The PDK used here is ASAP7 with modified .lib files: the timing, capacitance and power values were changed, while the .lef, .gds and wire RC files are unchanged. All results below are for the modified .lib, and differ from what the original PDK gives.

[src/rtl/hs_bus_arbiter_if.sv]
// Bundles the requester-side and server-side four-phase handshakes of the arbiter.
// The master modport is the arbiter's view; slave is the view of the attached environment.
interface hs_bus_arbiter_if #(
  parameter int N_CLIENTS = 4,
  parameter int DATA_W    = 4
);
  logic [N_CLIENTS-1:0] cli_ready;
  logic [N_CLIENTS-1:0] cli_srv_ready;
  logic [DATA_W-1:0]    cli_data;
  logic                 srv_client_ready;
  logic                 srv_server_ready;
  logic [DATA_W-1:0]    srv_data;

  modport master (
    input  cli_ready,
    output cli_srv_ready,
    output cli_data,
    output srv_client_ready,
    input  srv_server_ready,
    input  srv_data
  );

  modport slave (
    output cli_ready,
    input  cli_srv_ready,
    input  cli_data,
    input  srv_client_ready,
    output srv_server_ready,
    output srv_data
  );
endinterface

[src/rtl/hs_bus_arbiter.sv]
// Round-robin arbiter sharing one four-phase data server among N_CLIENTS requesters.
// Every output is a register; the server handshake always runs to completion.
module hs_bus_arbiter #(
  parameter int N_CLIENTS = 4,
  parameter int DATA_W    = 4,
  localparam int IDW      = $clog2(N_CLIENTS)
) (
  input  logic                 clk,
  input  logic                 rst_n,
  hs_bus_arbiter_if.master     bus,
  output logic [IDW-1:0]       grant_id,
  output logic                 busy,
  output logic [15:0]          xfer_count
);

  typedef enum logic [1:0] {IDLE, REQ, RESP, DRAIN} state_t;

  state_t               state_q, state_d;
  logic [IDW-1:0]       ptr_q, ptr_d;
  logic [IDW-1:0]       grant_q, grant_d;
  logic                 abort_q, abort_d;
  logic                 srv_req_q, srv_req_d;
  logic [N_CLIENTS-1:0] ack_q, ack_d;
  logic [DATA_W-1:0]    data_q, data_d;
  logic                 busy_q, busy_d;
  logic [15:0]          cnt_q, cnt_d;

  logic                 found;
  logic [IDW-1:0]       win;
  int                   j;

  function automatic logic [IDW-1:0] next_idx(input logic [IDW-1:0] i);
    return (int'(i) == N_CLIENTS - 1) ? '0 : i + 1'b1;
  endfunction

  // Search ptr, ptr+1, ... (mod N_CLIENTS) for the first pending request
  always_comb begin
    found = 1'b0;
    win   = '0;
    j     = 0;
    for (int k = 0; k < N_CLIENTS; k++) begin
      j = int'(ptr_q) + k;
      if (j >= N_CLIENTS) j = j - N_CLIENTS;
      if (!found && bus.cli_ready[j]) begin
        found = 1'b1;
        win   = IDW'(j);
      end
    end
  end

  always_comb begin
    state_d   = state_q;
    ptr_d     = ptr_q;
    grant_d   = grant_q;
    abort_d   = abort_q;
    srv_req_d = srv_req_q;
    ack_d     = ack_q;
    data_d    = data_q;
    busy_d    = busy_q;
    cnt_d     = cnt_q;
    unique case (state_q)
      IDLE: begin
        if (found) begin
          grant_d   = win;
          abort_d   = 1'b0;
          srv_req_d = 1'b1;
          busy_d    = 1'b1;
          state_d   = REQ;
        end
      end
      REQ: begin
        if (bus.srv_server_ready) begin
          srv_req_d = 1'b0;
          if (abort_q || !bus.cli_ready[grant_q]) begin
            state_d = DRAIN;
          end else begin
            data_d         = bus.srv_data;
            ack_d          = '0;
            ack_d[grant_q] = 1'b1;
            state_d        = RESP;
          end
        end else if (!bus.cli_ready[grant_q]) begin
          // Requester gave up; finish the server handshake but deliver nothing
          abort_d = 1'b1;
        end
      end
      RESP: begin
        if (!bus.cli_ready[grant_q] && !bus.srv_server_ready) begin
          ack_d   = '0;
          cnt_d   = cnt_q + 16'd1;
          ptr_d   = next_idx(grant_q);
          busy_d  = 1'b0;
          state_d = IDLE;
        end
      end
      DRAIN: begin
        if (!bus.srv_server_ready) begin
          ptr_d   = next_idx(grant_q);
          busy_d  = 1'b0;
          state_d = IDLE;
        end
      end
      default: state_d = IDLE;
    endcase
  end

  always_ff @(posedge clk or negedge rst_n) begin
    if (!rst_n) begin
      state_q   <= IDLE;
      ptr_q     <= '0;
      grant_q   <= '0;
      abort_q   <= 1'b0;
      srv_req_q <= 1'b0;
      ack_q     <= '0;
      data_q    <= '0;
      busy_q    <= 1'b0;
      cnt_q     <= '0;
    end else begin
      state_q   <= state_d;
      ptr_q     <= ptr_d;
      grant_q   <= grant_d;
      abort_q   <= abort_d;
      srv_req_q <= srv_req_d;
      ack_q     <= ack_d;
      data_q    <= data_d;
      busy_q    <= busy_d;
      cnt_q     <= cnt_d;
    end
  end

  assign bus.cli_srv_ready    = ack_q;
  assign bus.cli_data         = data_q;
  assign bus.srv_client_ready = srv_req_q;
  assign grant_id             = grant_q;
  assign busy                 = busy_q;
  assign xfer_count           = cnt_q;

endmodule

[src/flat_wrapper.sv]
// flat-port wrapper written by rule: the top's interface ports become plain ports
module hs_bus_arbiter_flat 
#(
  parameter int N_CLIENTS = 4,
  parameter int DATA_W    = 4,
  localparam int IDW      = $clog2(N_CLIENTS)
)
  (clk, rst_n, grant_id, busy, xfer_count, bus_cli_ready, bus_cli_srv_ready, bus_cli_data, bus_srv_client_ready, bus_srv_server_ready, bus_srv_data);
  hs_bus_arbiter_if #(.N_CLIENTS(N_CLIENTS), .DATA_W(DATA_W)) bus_i ();
  input  logic clk;
  input  logic rst_n;
  output logic [IDW-1:0] grant_id;
  output logic busy;
  output logic [15:0] xfer_count;
  input wire logic [$bits(bus_i.cli_ready)-1:0] bus_cli_ready;
  output wire logic [$bits(bus_i.cli_srv_ready)-1:0] bus_cli_srv_ready;
  output wire logic [$bits(bus_i.cli_data)-1:0] bus_cli_data;
  output wire logic [$bits(bus_i.srv_client_ready)-1:0] bus_srv_client_ready;
  input wire logic [$bits(bus_i.srv_server_ready)-1:0] bus_srv_server_ready;
  input wire logic [$bits(bus_i.srv_data)-1:0] bus_srv_data;
  assign bus_i.cli_ready = bus_cli_ready;
  assign bus_cli_srv_ready = bus_i.cli_srv_ready;
  assign bus_cli_data = bus_i.cli_data;
  assign bus_srv_client_ready = bus_i.srv_client_ready;
  assign bus_i.srv_server_ready = bus_srv_server_ready;
  assign bus_i.srv_data = bus_srv_data;
  hs_bus_arbiter #(.N_CLIENTS(N_CLIENTS), .DATA_W(DATA_W)) u_core (.clk(clk), .rst_n(rst_n), .bus(bus_i), .grant_id(grant_id), .busy(busy), .xfer_count(xfer_count));
endmodule
[config.mk]
export PLATFORM = asap7
export DESIGN_NAME = hs_bus_arbiter_flat
export DESIGN_NICKNAME = d
export VERILOG_FILES = /design/src/rtl/hs_bus_arbiter_if.sv /design/src/rtl/hs_bus_arbiter.sv /design/src/flat_wrapper.sv
export SDC_FILE = /design/constraint.sdc
export NUM_CORES = 1
export LEC_CHECK = 0
export ABC_AREA = 1
export BC_NLDM_LIB_FILES = /design/modified/asap7sc7p5t_AO_RVT_FF_nldm_211120.lib /design/modified/asap7sc7p5t_INVBUF_RVT_FF_nldm_220122.lib /design/modified/asap7sc7p5t_OA_RVT_FF_nldm_211120.lib /design/modified/asap7sc7p5t_SIMPLE_RVT_FF_nldm_211120.lib /design/modified/asap7sc7p5t_SEQ_RVT_FF_nldm_220123.lib
export BUFFER_PORTS_ARGS = -buffer_cell BUFx2_ASAP7_75t_R
export CAP_MARGIN = 20
export CORE_MARGIN = 1.5
export CORE_UTILIZATION = 50
export CORNER = BC
export DETAILED_ROUTE_END_ITERATION = 8
export PLACE_DENSITY = 0.73
export SYNTH_ARGS = -nofsm -noshare
export SYNTH_HDL_FRONTEND = slang
export SYNTH_SLANG_ARGS = --single-unit
[constraint.sdc]
# times in ps, capacitances in fF
create_clock -name clk -period 191 [get_ports clk]
set_input_delay 19.1 -clock clk [delete_from_list [all_inputs] [get_ports clk]]
set_output_delay 19.1 -clock clk [all_outputs]
set_load 5 [all_outputs]
[asap7_excerpts/config.mk]
# From asap7/config.mk (excerpt)
# A value set with ?= is a default, which the design's own settings replace.
export DONT_USE_CELLS          = *x1p*_ASAP7* *xp*_ASAP7*
export DONT_USE_CELLS          += SDF* ICG*
export PLACE_DENSITY ?= 0.60
export MIN_ROUTING_LAYER       ?= M2
export MIN_CLK_ROUTING_LAYER   ?= M4
export MAX_ROUTING_LAYER       ?= M7
[asap7_excerpts/tech.lef]
# From asap7/lef/asap7_tech_1x_201209.lef (excerpt)
LAYER M1
  TYPE ROUTING ;
  DIRECTION VERTICAL ;
  PITCH 0.036 ;
  WIDTH 0.018 ;
END M1
LAYER M2
  TYPE ROUTING ;
  DIRECTION HORIZONTAL ;
  WIDTH 0.018 ;
  PITCH 0.045 0.036 ;
END M2
LAYER M3
  TYPE ROUTING ;
  DIRECTION VERTICAL ;
  PITCH 0.036 ;
  WIDTH 0.018 ;
END M3
LAYER M4
  TYPE ROUTING ;
  DIRECTION HORIZONTAL ;
  PITCH 0.048 ;
  WIDTH 0.024 ;
END M4
LAYER M5
  TYPE ROUTING ;
  DIRECTION VERTICAL ;
  PITCH 0.048 ;
  WIDTH 0.024 ;
END M5
LAYER M6
  TYPE ROUTING ;
  DIRECTION HORIZONTAL ;
  PITCH 0.064 ;
  WIDTH 0.032 ;
END M6
LAYER M7
  TYPE ROUTING ;
  DIRECTION VERTICAL ;
  PITCH 0.064 ;
  WIDTH 0.032 ;
  TYPE ROUTING ;
  DIRECTION VERTICAL ;
END M7
# From asap7/lef/asap7sc7p5t_28_R_1x_220121a.lef (excerpt)
SITE asap7sc7p5t
  CLASS CORE ;
  SIZE 0.054 BY 0.270 ;
END asap7sc7p5t
[asap7_excerpts/setRC.tcl]
# From asap7/setRC.tcl (excerpt)
# Resistance in kohm and capacitance in fF, per um of wire. Final timing uses extracted values instead.
set_layer_rc -layer M2 -resistance 4.62311E-02 -capacitance 1.84542E-01
set_layer_rc -layer M3 -resistance 3.63251E-02 -capacitance 1.53955E-01
set_layer_rc -layer M4 -resistance 2.03083E-02 -capacitance 1.89434E-01
set_layer_rc -layer M5 -resistance 1.93005E-02 -capacitance 1.71593E-01
set_layer_rc -layer M6 -resistance 1.18619E-02 -capacitance 1.76146E-01
set_layer_rc -layer M7 -resistance 1.25311E-02 -capacitance 1.47030E-01
set_wire_rc -signal -resistance 3.23151E-02 -capacitance 1.73323E-01
set_wire_rc -clock -resistance 5.13971E-02 -capacitance 1.44549E-01
[asap7_excerpts/modified/cells.lib]
/* modified .lib: these are not the original PDK's values */
/* Excerpt of the modified library that the flow read. It holds, for a selection of cell families,
   the type with the most instances after synthesis of run 1. Some cells of the worst setup path
   after synthesis of run 1 are included. Delay tables are given for some arcs of that path, cut to
   the rows and columns near its slews and loads. Of an arc's conditions, only those that set its
   delay on the path are kept. Further tables are examples, with their first few index points only.
   All files have the units and conditions of the first. Everything else is left out. */
/* /design/modified/asap7sc7p5t_AO_RVT_FF_nldm_211120.lib (modified) */
library (asap7sc7p5t_AO_RVT_FF_nldm_211120) {
  delay_model : table_lookup;
  capacitive_load_unit (1,ff);
  leakage_power_unit : "1pW";
  time_unit : "1ps";
  voltage_unit : "1V";
  nom_voltage : 0.77;
  lu_table_template (delay_template_7x7_x1) {
    variable_1 : input_net_transition;
    variable_2 : total_output_net_capacitance;
  }
  cell (AO21x1_ASAP7_75t_R) {
    area : 0.08748;
    leakage_power () {
      value : 134.505;
    }
    pin (Y) {
      direction : output;
      function : "(A1 * A2) + (B)";
      timing () {
        related_pin : "A1";
        timing_sense : positive_unate;
        timing_type : combinational;
        cell_rise (delay_template_7x7_x1) {
          index_1 ("5, 10, 20");
          index_2 ("0.72, 1.44, 2.88");
          values ( \
            "13.7822, 16.3247, 20.8787", \
            "14.7635, 17.3102, 21.8581", \
            "16.3883, 18.9815, 23.5779" \
          );
        }
      }
    }
    pin (A1) {
      direction : input;
      capacitance : 0.644808;
      rise_capacitance : 0.644808;
      fall_capacitance : 0.636061;
    }
    pin (A2) {
      direction : input;
      capacitance : 0.65954;
      rise_capacitance : 0.65954;
      fall_capacitance : 0.659361;
    }
    pin (B) {
      direction : input;
      capacitance : 0.659842;
      rise_capacitance : 0.651891;
      fall_capacitance : 0.659842;
    }
  }
}
/* /design/modified/asap7sc7p5t_INVBUF_RVT_FF_nldm_220122.lib (modified) */
library (asap7sc7p5t_INVBUF_RVT_FF_nldm_211120) {
  lu_table_template (delay_template_7x7_x1) {
    variable_1 : input_net_transition;
    variable_2 : total_output_net_capacitance;
  }
  cell (BUFx3_ASAP7_75t_R) {
    area : 0.08748;
    pin (Y) {
      direction : output;
      function : "A";
      timing () {
        related_pin : "A";
        timing_sense : positive_unate;
        timing_type : combinational;
        cell_fall (delay_template_7x7_x1) {
          index_1 ("5, 10");
          index_2 ("2.88, 5.76, 11.52, 23.04");
          values ( \
            "16.2671, 19.4725, 25.1338, 35.8437", \
            "18.1729, 21.3703, 27.0338, 37.7599" \
          );
        }
      }
    }
    pin (A) {
      direction : input;
      capacitance : 0.936243;
      rise_capacitance : 0.936044;
      fall_capacitance : 0.936243;
    }
  }
  cell (BUFx6f_ASAP7_75t_R) {
    area : 0.1458;
    leakage_power () {
      value : 495.767;
    }
    pin (Y) {
      direction : output;
      function : "A";
    }
    pin (A) {
      direction : input;
      capacitance : 1.79977;
      rise_capacitance : 1.79977;
      fall_capacitance : 1.79499;
    }
  }
  cell (INVx1_ASAP7_75t_R) {
    area : 0.04374;
    leakage_power () {
      value : 54.4691;
    }
    pin (Y) {
      direction : output;
      function : "!A";
    }
    pin (A) {
      direction : input;
      capacitance : 0.738413;
      rise_capacitance : 0.738372;
      fall_capacitance : 0.738413;
    }
  }
  cell (INVx2_ASAP7_75t_R) {
    area : 0.05832;
    pin (Y) {
      direction : output;
      function : "!A";
      timing () {
        related_pin : "A";
        timing_sense : negative_unate;
        timing_type : combinational;
        cell_rise (delay_template_7x7_x1) {
          index_1 ("10, 20, 40");
          index_2 ("5.76, 11.52, 23.04");
          values ( \
            "11.8372, 19.1653, 33.7174", \
            "15.2053, 22.5301, 37.0035", \
            "20.3137, 29.1297, 43.8765" \
          );
        }
      }
    }
    pin (A) {
      direction : input;
      capacitance : 1.42609;
      rise_capacitance : 1.42505;
      fall_capacitance : 1.42609;
    }
  }
}
/* /design/modified/asap7sc7p5t_OA_RVT_FF_nldm_211120.lib (modified) */
library (asap7sc7p5t_OA_RVT_FF_nldm_211120) {
  lu_table_template (delay_template_7x7_x1) {
    variable_1 : input_net_transition;
    variable_2 : total_output_net_capacitance;
  }
  power_lut_template (power_template_7x7_x1) {
    variable_1 : input_transition_time;
    variable_2 : total_output_net_capacitance;
  }
  cell (OA21x2_ASAP7_75t_R) {
    area : 0.10206;
    pin (Y) {
      direction : output;
      function : "(A1 * B) + (A2 * B)";
      timing () {
        related_pin : "B";
        timing_sense : positive_unate;
        timing_type : combinational;
        when : "(A1 * !A2)";
        cell_rise (delay_template_7x7_x1) {
          index_1 ("5, 10, 20");
          index_2 ("1.44, 2.88");
          values ( \
            "12.0032, 13.8909", \
            "12.6826, 14.5691", \
            "14.0094, 15.8932" \
          );
        }
      }
    }
    pin (A1) {
      direction : input;
      capacitance : 0.711111;
      rise_capacitance : 0.701638;
      fall_capacitance : 0.711111;
    }
    pin (A2) {
      direction : input;
      capacitance : 0.745763;
      rise_capacitance : 0.745763;
      fall_capacitance : 0.745684;
    }
    pin (B) {
      direction : input;
      capacitance : 0.731769;
      rise_capacitance : 0.731769;
      fall_capacitance : 0.72364;
    }
  }
  cell (OAI21x1_ASAP7_75t_R) {
    area : 0.11664;
    leakage_power () {
      value : 105.311;
    }
    pin (Y) {
      direction : output;
      function : "(!A1 * !A2) + (!B)";
      internal_power () {
        related_pin : "B";
        when : "(!A1 * A2)";
        rise_power (power_template_7x7_x1) {
          index_1 ("5, 10, 20");
          index_2 ("0.72, 1.44, 2.88");
          values ( \
            "0.71733, 0.7312, 0.750491", \
            "0.700712, 0.709082, 0.726766", \
            "0.70091, 0.707262, 0.71388" \
          );
        }
      }
    }
    pin (A1) {
      direction : input;
      capacitance : 1.42509;
      rise_capacitance : 1.42509;
      fall_capacitance : 1.40866;
    }
    pin (A2) {
      direction : input;
      capacitance : 1.24076;
      rise_capacitance : 1.23925;
      fall_capacitance : 1.24076;
    }
    pin (B) {
      direction : input;
      capacitance : 1.58572;
      rise_capacitance : 1.58501;
      fall_capacitance : 1.58572;
    }
  }
}
/* /design/modified/asap7sc7p5t_SIMPLE_RVT_FF_nldm_211120.lib (modified) */
library (asap7sc7p5t_SIMPLE_RVT_FF_nldm_250407) {
  lu_table_template (delay_template_7x7) {
    variable_1 : input_net_transition;
    variable_2 : total_output_net_capacitance;
  }
  power_lut_template (power_template_7x7) {
    variable_1 : input_transition_time;
    variable_2 : total_output_net_capacitance;
  }
  cell (AND3x1_ASAP7_75t_R) {
    area : 0.08748;
    cell_leakage_power : 80.6029;
    leakage_power () {
      value : 80.6029;
    }
    pin (Y) {
      direction : output;
      function : "(A * B * C)";
      timing () {
        related_pin : "A";
        timing_sense : positive_unate;
        timing_type : combinational;
        cell_rise (delay_template_7x7) {
          index_1 ("5, 10, 20");
          index_2 ("0.72, 1.44");
          values ( \
            "11.8655, 13.7939", \
            "12.8114, 14.7291", \
            "14.6865, 16.6143" \
          );
        }
      }
    }
    pin (A) {
      direction : input;
      capacitance : 0.738254;
      rise_capacitance : 0.737237;
      fall_capacitance : 0.738254;
    }
    pin (B) {
      direction : input;
      capacitance : 0.692065;
      rise_capacitance : 0.692065;
      fall_capacitance : 0.679442;
    }
    pin (C) {
      direction : input;
      capacitance : 0.729321;
      rise_capacitance : 0.729321;
      fall_capacitance : 0.71583;
    }
  }
  cell (NAND2x1_ASAP7_75t_R) {
    area : 0.08748;
    cell_leakage_power : 88.3576;
    leakage_power () {
      value : 88.3576;
    }
    pin (Y) {
      direction : output;
      function : "(!A) + (!B)";
      internal_power () {
        related_pin : "B";
        rise_power (power_template_7x7) {
          index_1 ("5, 10, 20");
          index_2 ("0.72, 1.44, 2.88");
          values ( \
            "0.414387, 0.453059, 0.488443", \
            "0.377946, 0.411498, 0.450523", \
            "0.365062, 0.385134, 0.412062" \
          );
        }
      }
    }
    pin (A) {
      direction : input;
      capacitance : 1.04661;
      rise_capacitance : 1.04661;
      fall_capacitance : 1.01395;
    }
    pin (B) {
      direction : input;
      capacitance : 1.04813;
      rise_capacitance : 1.04657;
      fall_capacitance : 1.04813;
    }
  }
  cell (NAND2x2_ASAP7_75t_R) {
    area : 0.1458;
    pin (Y) {
      direction : output;
      function : "(!A) + (!B)";
      timing () {
        related_pin : "A";
        timing_sense : negative_unate;
        timing_type : combinational;
        cell_rise (delay_template_7x7) {
          index_1 ("5, 10, 20");
          index_2 ("2.88, 5.76");
          values ( \
            "6.80391, 9.54541", \
            "7.96495, 10.7239", \
            "10.2584, 13.1368" \
          );
        }
      }
      timing () {
        related_pin : "B";
        timing_sense : negative_unate;
        timing_type : combinational;
        cell_fall (delay_template_7x7) {
          index_1 ("5, 10, 20");
          index_2 ("1.44, 2.88");
          values ( \
            "3.6371, 4.71854", \
            "4.43575, 5.73142", \
            "5.36471, 7.07546" \
          );
        }
      }
    }
    pin (A) {
      direction : input;
      capacitance : 2.03612;
      rise_capacitance : 2.03612;
      fall_capacitance : 1.9751;
    }
    pin (B) {
      direction : input;
      capacitance : 2.15511;
      rise_capacitance : 2.15141;
      fall_capacitance : 2.15511;
    }
  }
  cell (NOR2x1_ASAP7_75t_R) {
    area : 0.08748;
    cell_leakage_power : 79.3601;
    leakage_power () {
      value : 79.3601;
    }
    pin (Y) {
      direction : output;
      function : "(!A * !B)";
      timing () {
        related_pin : "A";
        timing_sense : negative_unate;
        timing_type : combinational;
        cell_rise (delay_template_7x7) {
          index_1 ("5, 10, 20");
          index_2 ("0.72, 1.44");
          values ( \
            "8.03138, 10.2675", \
            "9.47399, 11.7814", \
            "11.3325, 14.0836" \
          );
        }
      }
    }
    pin (A) {
      direction : input;
      capacitance : 1.07855;
      rise_capacitance : 1.04222;
      fall_capacitance : 1.07855;
    }
    pin (B) {
      direction : input;
      capacitance : 1.09315;
      rise_capacitance : 1.09315;
      fall_capacitance : 1.09121;
    }
  }
  cell (OR2x2_ASAP7_75t_R) {
    area : 0.08748;
    cell_leakage_power : 101.459;
    leakage_power () {
      value : 101.459;
    }
    pin (Y) {
      direction : output;
      function : "(A) + (B)";
      timing () {
        related_pin : "B";
        timing_sense : positive_unate;
        timing_type : combinational;
        cell_fall (delay_template_7x7) {
          index_1 ("5, 10");
          index_2 ("1.44, 2.88, 5.76");
          values ( \
            "16.0628, 18.4856, 22.5464", \
            "17.5385, 19.9656, 24.0242" \
          );
        }
      }
    }
    pin (A) {
      direction : input;
      capacitance : 0.740614;
      rise_capacitance : 0.724349;
      fall_capacitance : 0.740614;
    }
    pin (B) {
      direction : input;
      capacitance : 0.737934;
      rise_capacitance : 0.737934;
      fall_capacitance : 0.737198;
    }
  }
  cell (TIEHIx1_ASAP7_75t_R) {
    area : 0.04374;
    cell_leakage_power : 1.15889;
    leakage_power () {
      value : 1.15889;
    }
    pin (H) {
      direction : output;
      function : "1";
    }
  }
  cell (XOR2x2_ASAP7_75t_R) {
    area : 0.16038;
    cell_leakage_power : 203.459;
    leakage_power () {
      value : 203.459;
    }
    pin (Y) {
      direction : output;
      function : "(A * !B) + (!A * B)";
      timing () {
        related_pin : "A";
        timing_sense : non_unate;
        timing_type : combinational;
        cell_rise (delay_template_7x7) {
          index_1 ("5, 10");
          index_2 ("1.44, 2.88, 5.76");
          values ( \
            "15.7255, 17.4855, 20.4814", \
            "16.7244, 18.4872, 21.4825" \
          );
        }
      }
    }
    pin (A) {
      direction : input;
      capacitance : 1.13524;
      rise_capacitance : 1.04734;
      fall_capacitance : 1.13524;
    }
    pin (B) {
      direction : input;
      capacitance : 1.23318;
      rise_capacitance : 1.23318;
      fall_capacitance : 1.22573;
    }
  }
}
/* /design/modified/asap7sc7p5t_SEQ_RVT_FF_nldm_220123.lib (modified) */
library (asap7sc7p5t_SEQ_RVT_FF_nldm_220123) {
  lu_table_template (delay_template_7x7) {
    variable_1 : input_net_transition;
    variable_2 : total_output_net_capacitance;
  }
  power_lut_template (passive_power_template_7x1) {
    variable_1 : input_transition_time;
  }
  cell (DFFASRHQNx1_ASAP7_75t_R) {
    area : 0.37908;
    leakage_power () {
      value : 228.805;
    }
    pin (QN) {
      direction : output;
      function : "IQN";
      timing () {
        related_pin : "CLK";
        timing_sense : non_unate;
        timing_type : rising_edge;
        cell_fall (delay_template_7x7) {
          index_1 ("5, 10, 20");
          index_2 ("2.88, 5.76");
          values ( \
            "43.0161, 51.8787", \
            "44.4309, 53.2909", \
            "47.0112, 55.8716" \
          );
        }
      }
    }
    pin (CLK) {
      direction : input;
      capacitance : 0.503152;
      rise_capacitance : 0.503152;
      fall_capacitance : 0.502958;
      internal_power () {
        when : "(!D * !RESETN * !SETN * !QN)";
        rise_power (passive_power_template_7x1) {
          index_1 ("5, 10, 20");
          values ( \
            "0.679035, 0.66921, 0.659693" \
          );
        }
      }
    }
    pin (D) {
      direction : input;
      capacitance : 0.623429;
      rise_capacitance : 0.623429;
      fall_capacitance : 0.620511;
    }
    pin (RESETN) {
      direction : input;
      capacitance : 0.802909;
      rise_capacitance : 0.802909;
      fall_capacitance : 0.800303;
    }
    pin (SETN) {
      direction : input;
      capacitance : 1.16446;
      rise_capacitance : 1.16211;
      fall_capacitance : 1.16446;
    }
    ff (IQN,IQNN) {
      clear : "!SETN";
      clocked_on : "CLK";
      next_state : "!D";
      preset : "!RESETN";
    }
  }
}
Results with the modified .lib:
# ---- The excerpt's cells in the synthesized netlist of run 1
# lib_cell count total_area_um2
set synth_cell_usage {}
lappend synth_cell_usage {NAND2x1 67 5.861}
lappend synth_cell_usage {INVx1 42 1.837}
lappend synth_cell_usage {DFFASRHQNx1 33 12.510}
lappend synth_cell_usage {OAI21x1 31 3.616}
lappend synth_cell_usage {XOR2x2 15 2.406}
lappend synth_cell_usage {AND3x1 10 0.875}
lappend synth_cell_usage {INVx2 9 0.525}
lappend synth_cell_usage {NAND2x2 6 0.875}
lappend synth_cell_usage {OA21x2 6 0.612}
lappend synth_cell_usage {NOR2x1 4 0.350}
lappend synth_cell_usage {BUFx6f 3 0.437}
lappend synth_cell_usage {AO21x1 2 0.175}
lappend synth_cell_usage {BUFx3 1 0.087}
lappend synth_cell_usage {OR2x2 1 0.087}
lappend synth_cell_usage {TIEHIx1 1 0.044}
lappend synth_cell_usage {{types not in the excerpt (13)} 33 4.753}
lappend synth_cell_usage {{all cells} 264 35.050}

# ---- Worst setup path after synthesis of run 1, arc by arc
# OpenSTA, ideal clock, no wires.
dict set report synth_path_start {
  path_kind {register to register}
  launch_clock_arrival_ps 0.0
}
# lib_cell arc edges in_slew_ps load_cap_fF cell_delay_ps t_out_ps
set synth_path_arcs {}
lappend synth_path_arcs {DFFASRHQNx1 {CLK to QN} {rise to fall} 0.0 4.92 47.9 47.9}
lappend synth_path_arcs {INVx2 {A to Y} {fall to rise} 33.6 8.55 22.7 70.6}
lappend synth_path_arcs {NAND2x1 {A to Y} {rise to fall} 30.6 1.98 8.3 78.9}
lappend synth_path_arcs {NAND2x2 {A to Y} {fall to rise} 10.3 5.51 10.6 89.5}
lappend synth_path_arcs {NAND2x2 {B to Y} {rise to fall} 15.3 2.61 6.2 95.7}
lappend synth_path_arcs {OR2x2 {B to Y} {fall to fall} 7.9 0.94 16.1 111.7}
lappend synth_path_arcs {BUFx3 {A to Y} {fall to fall} 6.7 7.18 21.5 133.2}
lappend synth_path_arcs {NAND2x1 {B to Y} {fall to rise} 17.7 0.73 6.7 140.0}
lappend synth_path_arcs {OA21x2 {B to Y} {rise to rise} 8.8 0.62 11.5 151.4}
dict set report synth_capture {
  arrival_ps 151.4
  t_required_ps 177.7
  setup_slack_ps 26.2
}

Results with the modified .lib:
==> impl_metrics.toml, run 1 <==
[final_layout]
syn_to_final_growth_pct = 20.3
drive_gt1_share_pct = 32.9
design_area_um2 = 42.2
nFillCells = 390
finalNonFillerCells = 413
nets = 363
multi_input_area_um2 = 19.0
register_area_um2 = 12.5
num_antenna_cells = 0

[die]
fp.coreArea_um2 = 67.4
initial_core_util_pct = 52.0
io_pins = 39
die_w_um = 11.4
num_rows = 30
fp.dieH_um = 11.4
die_area_um2 = 129

[grt]
grt_use_total_pct = 5.82
grt_pass1_vias = 2150
grt_max_degree = 34
grt_pass1_wl_um = 971
grt_overflow = 0

[drt]
totalWireLength_um = 572
drt_drc_violations_left = 0
vias_per_cell = 5.51
vias = 2275
drt_iter0_markers = 26
wire_per_inst_um = 1.38
dr.pass1.iters = 3
ant_nets = 0

[outcome]
outcome = "complete, no violations"

[clock_tree]
htree_levels = 2
cts-buffers-inserted = 5
cts_buffer_depth = 2
cts_tree = "built"
root_buffer = "BUFx2"
cts.sinks = 33
clk_pin_slew_worst_paths_ps = 29
clk_latency_ps = 48

[critical_path]
cp.arrival_ps = 221
critical_path_class = "register to register"
cp_max_fo = 11
required_ps = 226
cp-start-kind = "register"
endpoint_kind = "register"

[run]
cap_violations = 0

[pwr]
p_leak_uw = 0.0327
power_density_nw_per_um2 = 51500
ir_drop_mv = 10.5

[synth]
netlist.area_leader.share_pct = 35.7
yosysSeqAreaShare_pct = 35.7
synthFlopType = "DFFASRHQNx1"
synthArstFlopShare_pct = 100
avgSynthCellArea_um2 = 0.133
synth_commonest_cells = "67 x NAND2x1, 42 x INVx1, 33 x DFFASRHQNx1"
synth.distinct_cells = 28
synth_seq_cells = 33
yosysWarnings = 1
synth.most_common_cell = "NAND2x1"
yosysTopAreaCell = "DFFASRHQNx1"
syn_area_um2 = 35.1
synthCells = 264
synth_top_cells_by_area = "DFFASRHQNx1 36%, NAND2x1 17%, OAI21x1 10%, XOR2x2 6.9%, NAND3x1 6.4%"

[sta]
finalHoldViolations = 0
rsz0062_at_grt = "false"
tightest_slew_ps = 133
max_freq_mhz = 5390
setup_viol = 0
slew_headroom_pct = 58.4
fin_tns_setup_ps = 0
finalCritPeriodShare_pct = 97.2
fin_crit_ps = 186
slew_viol_final = 0
fin_skew_ps = 4.79

[place]
place_hpwl_um = 445
place_inst = 395
dpl_cell_area_um2 = 40.8
gp_congestion = 0.529
io_buffers = 38

[hold_path]
hold_path.class = "input port to async pin"
final timing paths:
| kind | startpoint | end | slack (ps) | cells after the start |
|---|---|---|---|---|
| max | u_core.grant_id[0]$_DFFE_PN0P_ | u_core.xfer_count[14]$_DFFE_PN0P_ | 5 | 8 |
| min | rst_n | u_core.ptr_q[0]$_DFFE_PN0P_ | 6 | 2 |
| max reg2reg | u_core.grant_id[0]$_DFFE_PN0P_ | u_core.xfer_count[14]$_DFFE_PN0P_ | 5 | 8 |
| min reg2reg | u_core.busy$_DFFE_PN0P_ | u_core.busy$_DFFE_PN0P_ | 41 | 3 |
| max in group asynchronous | rst_n | u_core.abort_q$_DFFE_PN0P_ | 152 | 2 |
| min in group clk | bus_srv_server_ready | u_core.state_q[1]$_DFFE_PN0P_ | 7 | 4 |
through the flow:
stage / total power [uW] / util (%) / hold slack (ps) / setup slack (ps)
2_1_floorplan: 1880 / - / 3.55 / 26.2
3_3_place_gp: 2020 / 60.6 / 34.5 / 18.4
3_5_place_dp: 2020 / 60.6 / 34.4 / 15.0
4_1_cts: 2180 / 62.6 / 6.25 / 4.13
5_1_grt: 2240 / 62.6 / 5.21 / 0.642
6_report: 2170 / 62.6 / 6.27 / 5.43
logic make-up after synthesis:
| group | share of synthesized area, % |
|---|---|
| xor gates and xnor gates | 7.78 |
| other | 0.125 |
| buffers and inverters | 9.86 |
| AOI/OAI and AO/OA | 13.3 |
| and+or+nand+nor | 33.3 |
| DFF | 35.7 |
repair_timing:
item / in CTS / in global routing
endpoints found under the setup margin: 0 / 1
gates resized for setup: 0 / 1
endpoints found under the hold margin: 25 / 0
setup buffers: 0 / 0
hold buffers: 10 / 0
cells in the final DEF (no fill, tap or decap), types with 6 or more instances in the layout:
master	Yosys	routed
TIEHIx1	1	33
NAND2x2	6	6
OAI21x1	31	31
INVx2	9	10
AND2x2	7	7
XOR2x2	15	15
NAND3x1	14	14
INVx1	42	42
DFFASRHQNx1	33	33
OA21x2	6	6
NAND2x1	67	67
AND3x1	10	10
BUFx2	0	53
flip-flops by register name (all words and copies together) (netlist names):
register	flops
u_core.bus.cli_data	4
u_core.grant_id	2
u_core.state_q	2
u_core.busy	1
u_core.xfer_count	16
u_core.bus.srv_client_ready	1
u_core.ptr_q	2
u_core.abort_q	1
u_core.bus.cli_srv_ready	4
area by class of cell:
type | instances | share of cell area, %
flip-flops and latches | 33 | 29.7
clock buffers | 6 | 1.14
multi-input cells | 171 | 45.2
well taps | 60 | 4.15
inverters | 54 | 6.36
tie cells | 33 | 3.42
clock inverters | 2 | 0.277
repair buffers | 54 | 9.82
where the power goes:
part,switching (uW),internal [uW]
clock network,94.0,65.7
logic,682,580
registers,76.6,673
metal layers:
metal  track usage [%]  routed length (um)  vias up
M1                   -                   -      940
M2                13.4                 227     1214
M3                11.7                 284       94
M4                1.59                  40       27
M5                1.67                  20        0
M6                   0                   0        0
M7                   0                   0        -
worst max-delay path: stages (launching register included):
cell and delay [ps]:
DFFASRHQNx1 66, NAND2x1 16, OAI21x1 8, NAND2x1 9, NAND2x2 9, INVx3 8
NAND3x2 13, BUFx3 30, OAI21x1 9
Note: power is estimated with default switching activity, not from simulation.
==> run 2, diff against run 1 <==
--- a/constraint.sdc
+++ b/constraint.sdc
@@ -4,2 +4,2 @@
 set_output_delay 19.1 -clock clk [all_outputs]
-set_load 5 [all_outputs]
+set_load 2 [all_outputs]
Results with the modified .lib:
==> run 2 against run 1 <==
Effect of this change: utilization about the same; register-to-register slack better by 2 ps; hold slack unchanged; sequential power about the same; global-route usage stayed put; cell area about the same; critical endpoint unchanged; largest cell class unchanged; largest power group unchanged; highest routed layer unchanged.
==> impl_metrics.toml, run 2 (synthesized netlist as in run 1, its figures left out) <==
[drt]
wire_per_inst_um = 1.38
vias = 2275
drt_drc_violations_left = 0
m2Wirelength_um = 227
ant_nets = 0
dr_wl_m4_um = 40
wl_m3_um = 284
dr.pass1.iters = 3
totalWireLength_um = 572
vias_per_cell = 5.51
drt_iter0_markers = 26

[hold_path]
hold_path.class = "input port to async pin"

[clock_tree]
clk_pin_slew_worst_paths_ps = 29
cts.sinks = 33
clk_latency_ps = 48
cts-buffers-inserted = 5
cts_buffer_depth = 2
root_buffer = "BUFx2"
cts_tree = "built"
htree_levels = 2

[final_layout]
mostFrequentLayoutCells = "67 x NAND2x1, 53 x BUFx2, 43 x INVx1"
layout_commonest_cell = "NAND2x1"
nets = 363
largest_reg_flops = 16
drive_gt1_share_pct = 32.6
num_antenna_cells = 0
syn_to_final_growth_pct = 20.3
finalNonFillerCells = 413

[die]
fp.coreArea_um2 = 67.4
die_w_um = 11.4
initial_core_util_pct = 52.0
io_pins = 39
fp.dieH_um = 11.4
die_area_um2 = 129
num_rows = 30

[grt]
grt_max_degree = 34
grt_pass1_vias = 2150
grt_pass1_wl_um = 971
grt_overflow = 0
grt_use_total_pct = 5.82

[sta]
fin_tns_setup_ps = 0
rsz0062_at_grt = "false"
finalHoldViolations = 0
fin_skew_ps = 4.79
slew_viol_final = 0
fin_crit_ps = 183
holdWs_ps = 6.27
setup_viol = 0
finalCritPeriodShare_pct = 96.0
slew_headroom_pct = 58.4
max_freq_mhz = 5460
tightest_slew_ps = 133
worst_slack_ps = 7.73

[run]
cap_violations = 0

[place]
gp_congestion = 0.529
place_hpwl_um = 445
dpl_worst_slack_ps = 15.0
io_buffers = 38
place_inst = 395

[critical_path]
endpoint_kind = "register"
critical_path_class = "register to register"
max_stage_delay_ps = 65
required_ps = 226
cp.arrival_ps = 218
cp_max_fo = 11
cp-start-kind = "register"
path_cells = "NAND2x1, OAI21x1, NAND2x1, NAND2x2, INVx3, NAND3x2, BUFx3, OAI21x1"
cp_slowest_cell = "DFFASRHQNx1"

[outcome]
outcome = "complete, no violations"

[pwr]
power_density_nw_per_um2 = 50000
p_leak_uw = 0.0326
ir_drop_mv = 10.5
-- run 2: per-stage QoR --
step / total power (uW) / cell area, um2 / utilization [%]
after global routing: 2170 / 42.2 / 62.6
after CTS: 2120 / 42.2 / 62.6
after global placement: 1960 / 40.8 / 60.6
after floorplan: 1820 / 36.5 / -
after detailed placement: 1960 / 40.8 / 60.6
final: 2110 / 42.2 / 62.6
-- run 2: power by group --
group	internal, uW	total, uW	switching [uW]
Combinational	578	1200	620
Clock	65.7	160	94.0
Sequential	673	749	75.5
Total	1320	2110	790
-- run 2: routing by layer --
metal  global-route usage (%)  vias up  part of all wire, %
M6                          0        0                    0
M5                       1.67        0                  3.5
M1                          -      940                    -
M7                          0        -                    0
M4                       1.59       27                  7.0
M3                       11.7       94                   50
M2                       13.4     1214                   40
-- run 2: cell type report --
| type | count | area (um2) |
|---|---|---|
| tap | 60 | 1.75 |
| inverter | 54 | 2.67 |
| clock inverter | 2 | 0.117 |
| timing repair buffer | 54 | 4.14 |
| tie | 33 | 1.44 |
| sequential | 33 | 12.5 |
| fill | 391 | 25.2 |
| clock buffer | 6 | 0.481 |
| multi-input combinational | 171 | 19.0 |
-- run 2: final timing paths --
kind                                                 from                                end  slack, ps  depth (start not counted)
min reg2reg                       u_core.busy$_DFFE_PN0P_            u_core.busy$_DFFE_PN0P_         41                          3
max in group asynchronous                           rst_n         u_core.abort_q$_DFFE_PN0P_        152                          2
max reg2reg                u_core.grant_id[0]$_DFFE_PN0P_  u_core.xfer_count[14]$_DFFE_PN0P_          8                          8
min in group clk                     bus_srv_server_ready      u_core.state_q[1]$_DFFE_PN0P_          7                          4
min                                                 rst_n        u_core.ptr_q[0]$_DFFE_PN0P_          6                          2
max                        u_core.grant_id[0]$_DFFE_PN0P_  u_core.xfer_count[14]$_DFFE_PN0P_          8                          8
-- run 2: timing repair --
item / in CTS / in global routing
hold endpoints to repair: 25 / 0
hold buffers: 10 / 0
setup buffers: 0 / 0
resized for setup: 0 / 0
-- run 2: worst max-delay path: cells and delay by family, from the launching register on --
kind / cells / cell delay (ps)
flip-flops: 1 / 65
AO/OA/AOI/OAI: 2 / 17
AND/OR/NAND/NOR: 4 / 47
buffers and inverters: 2 / 38
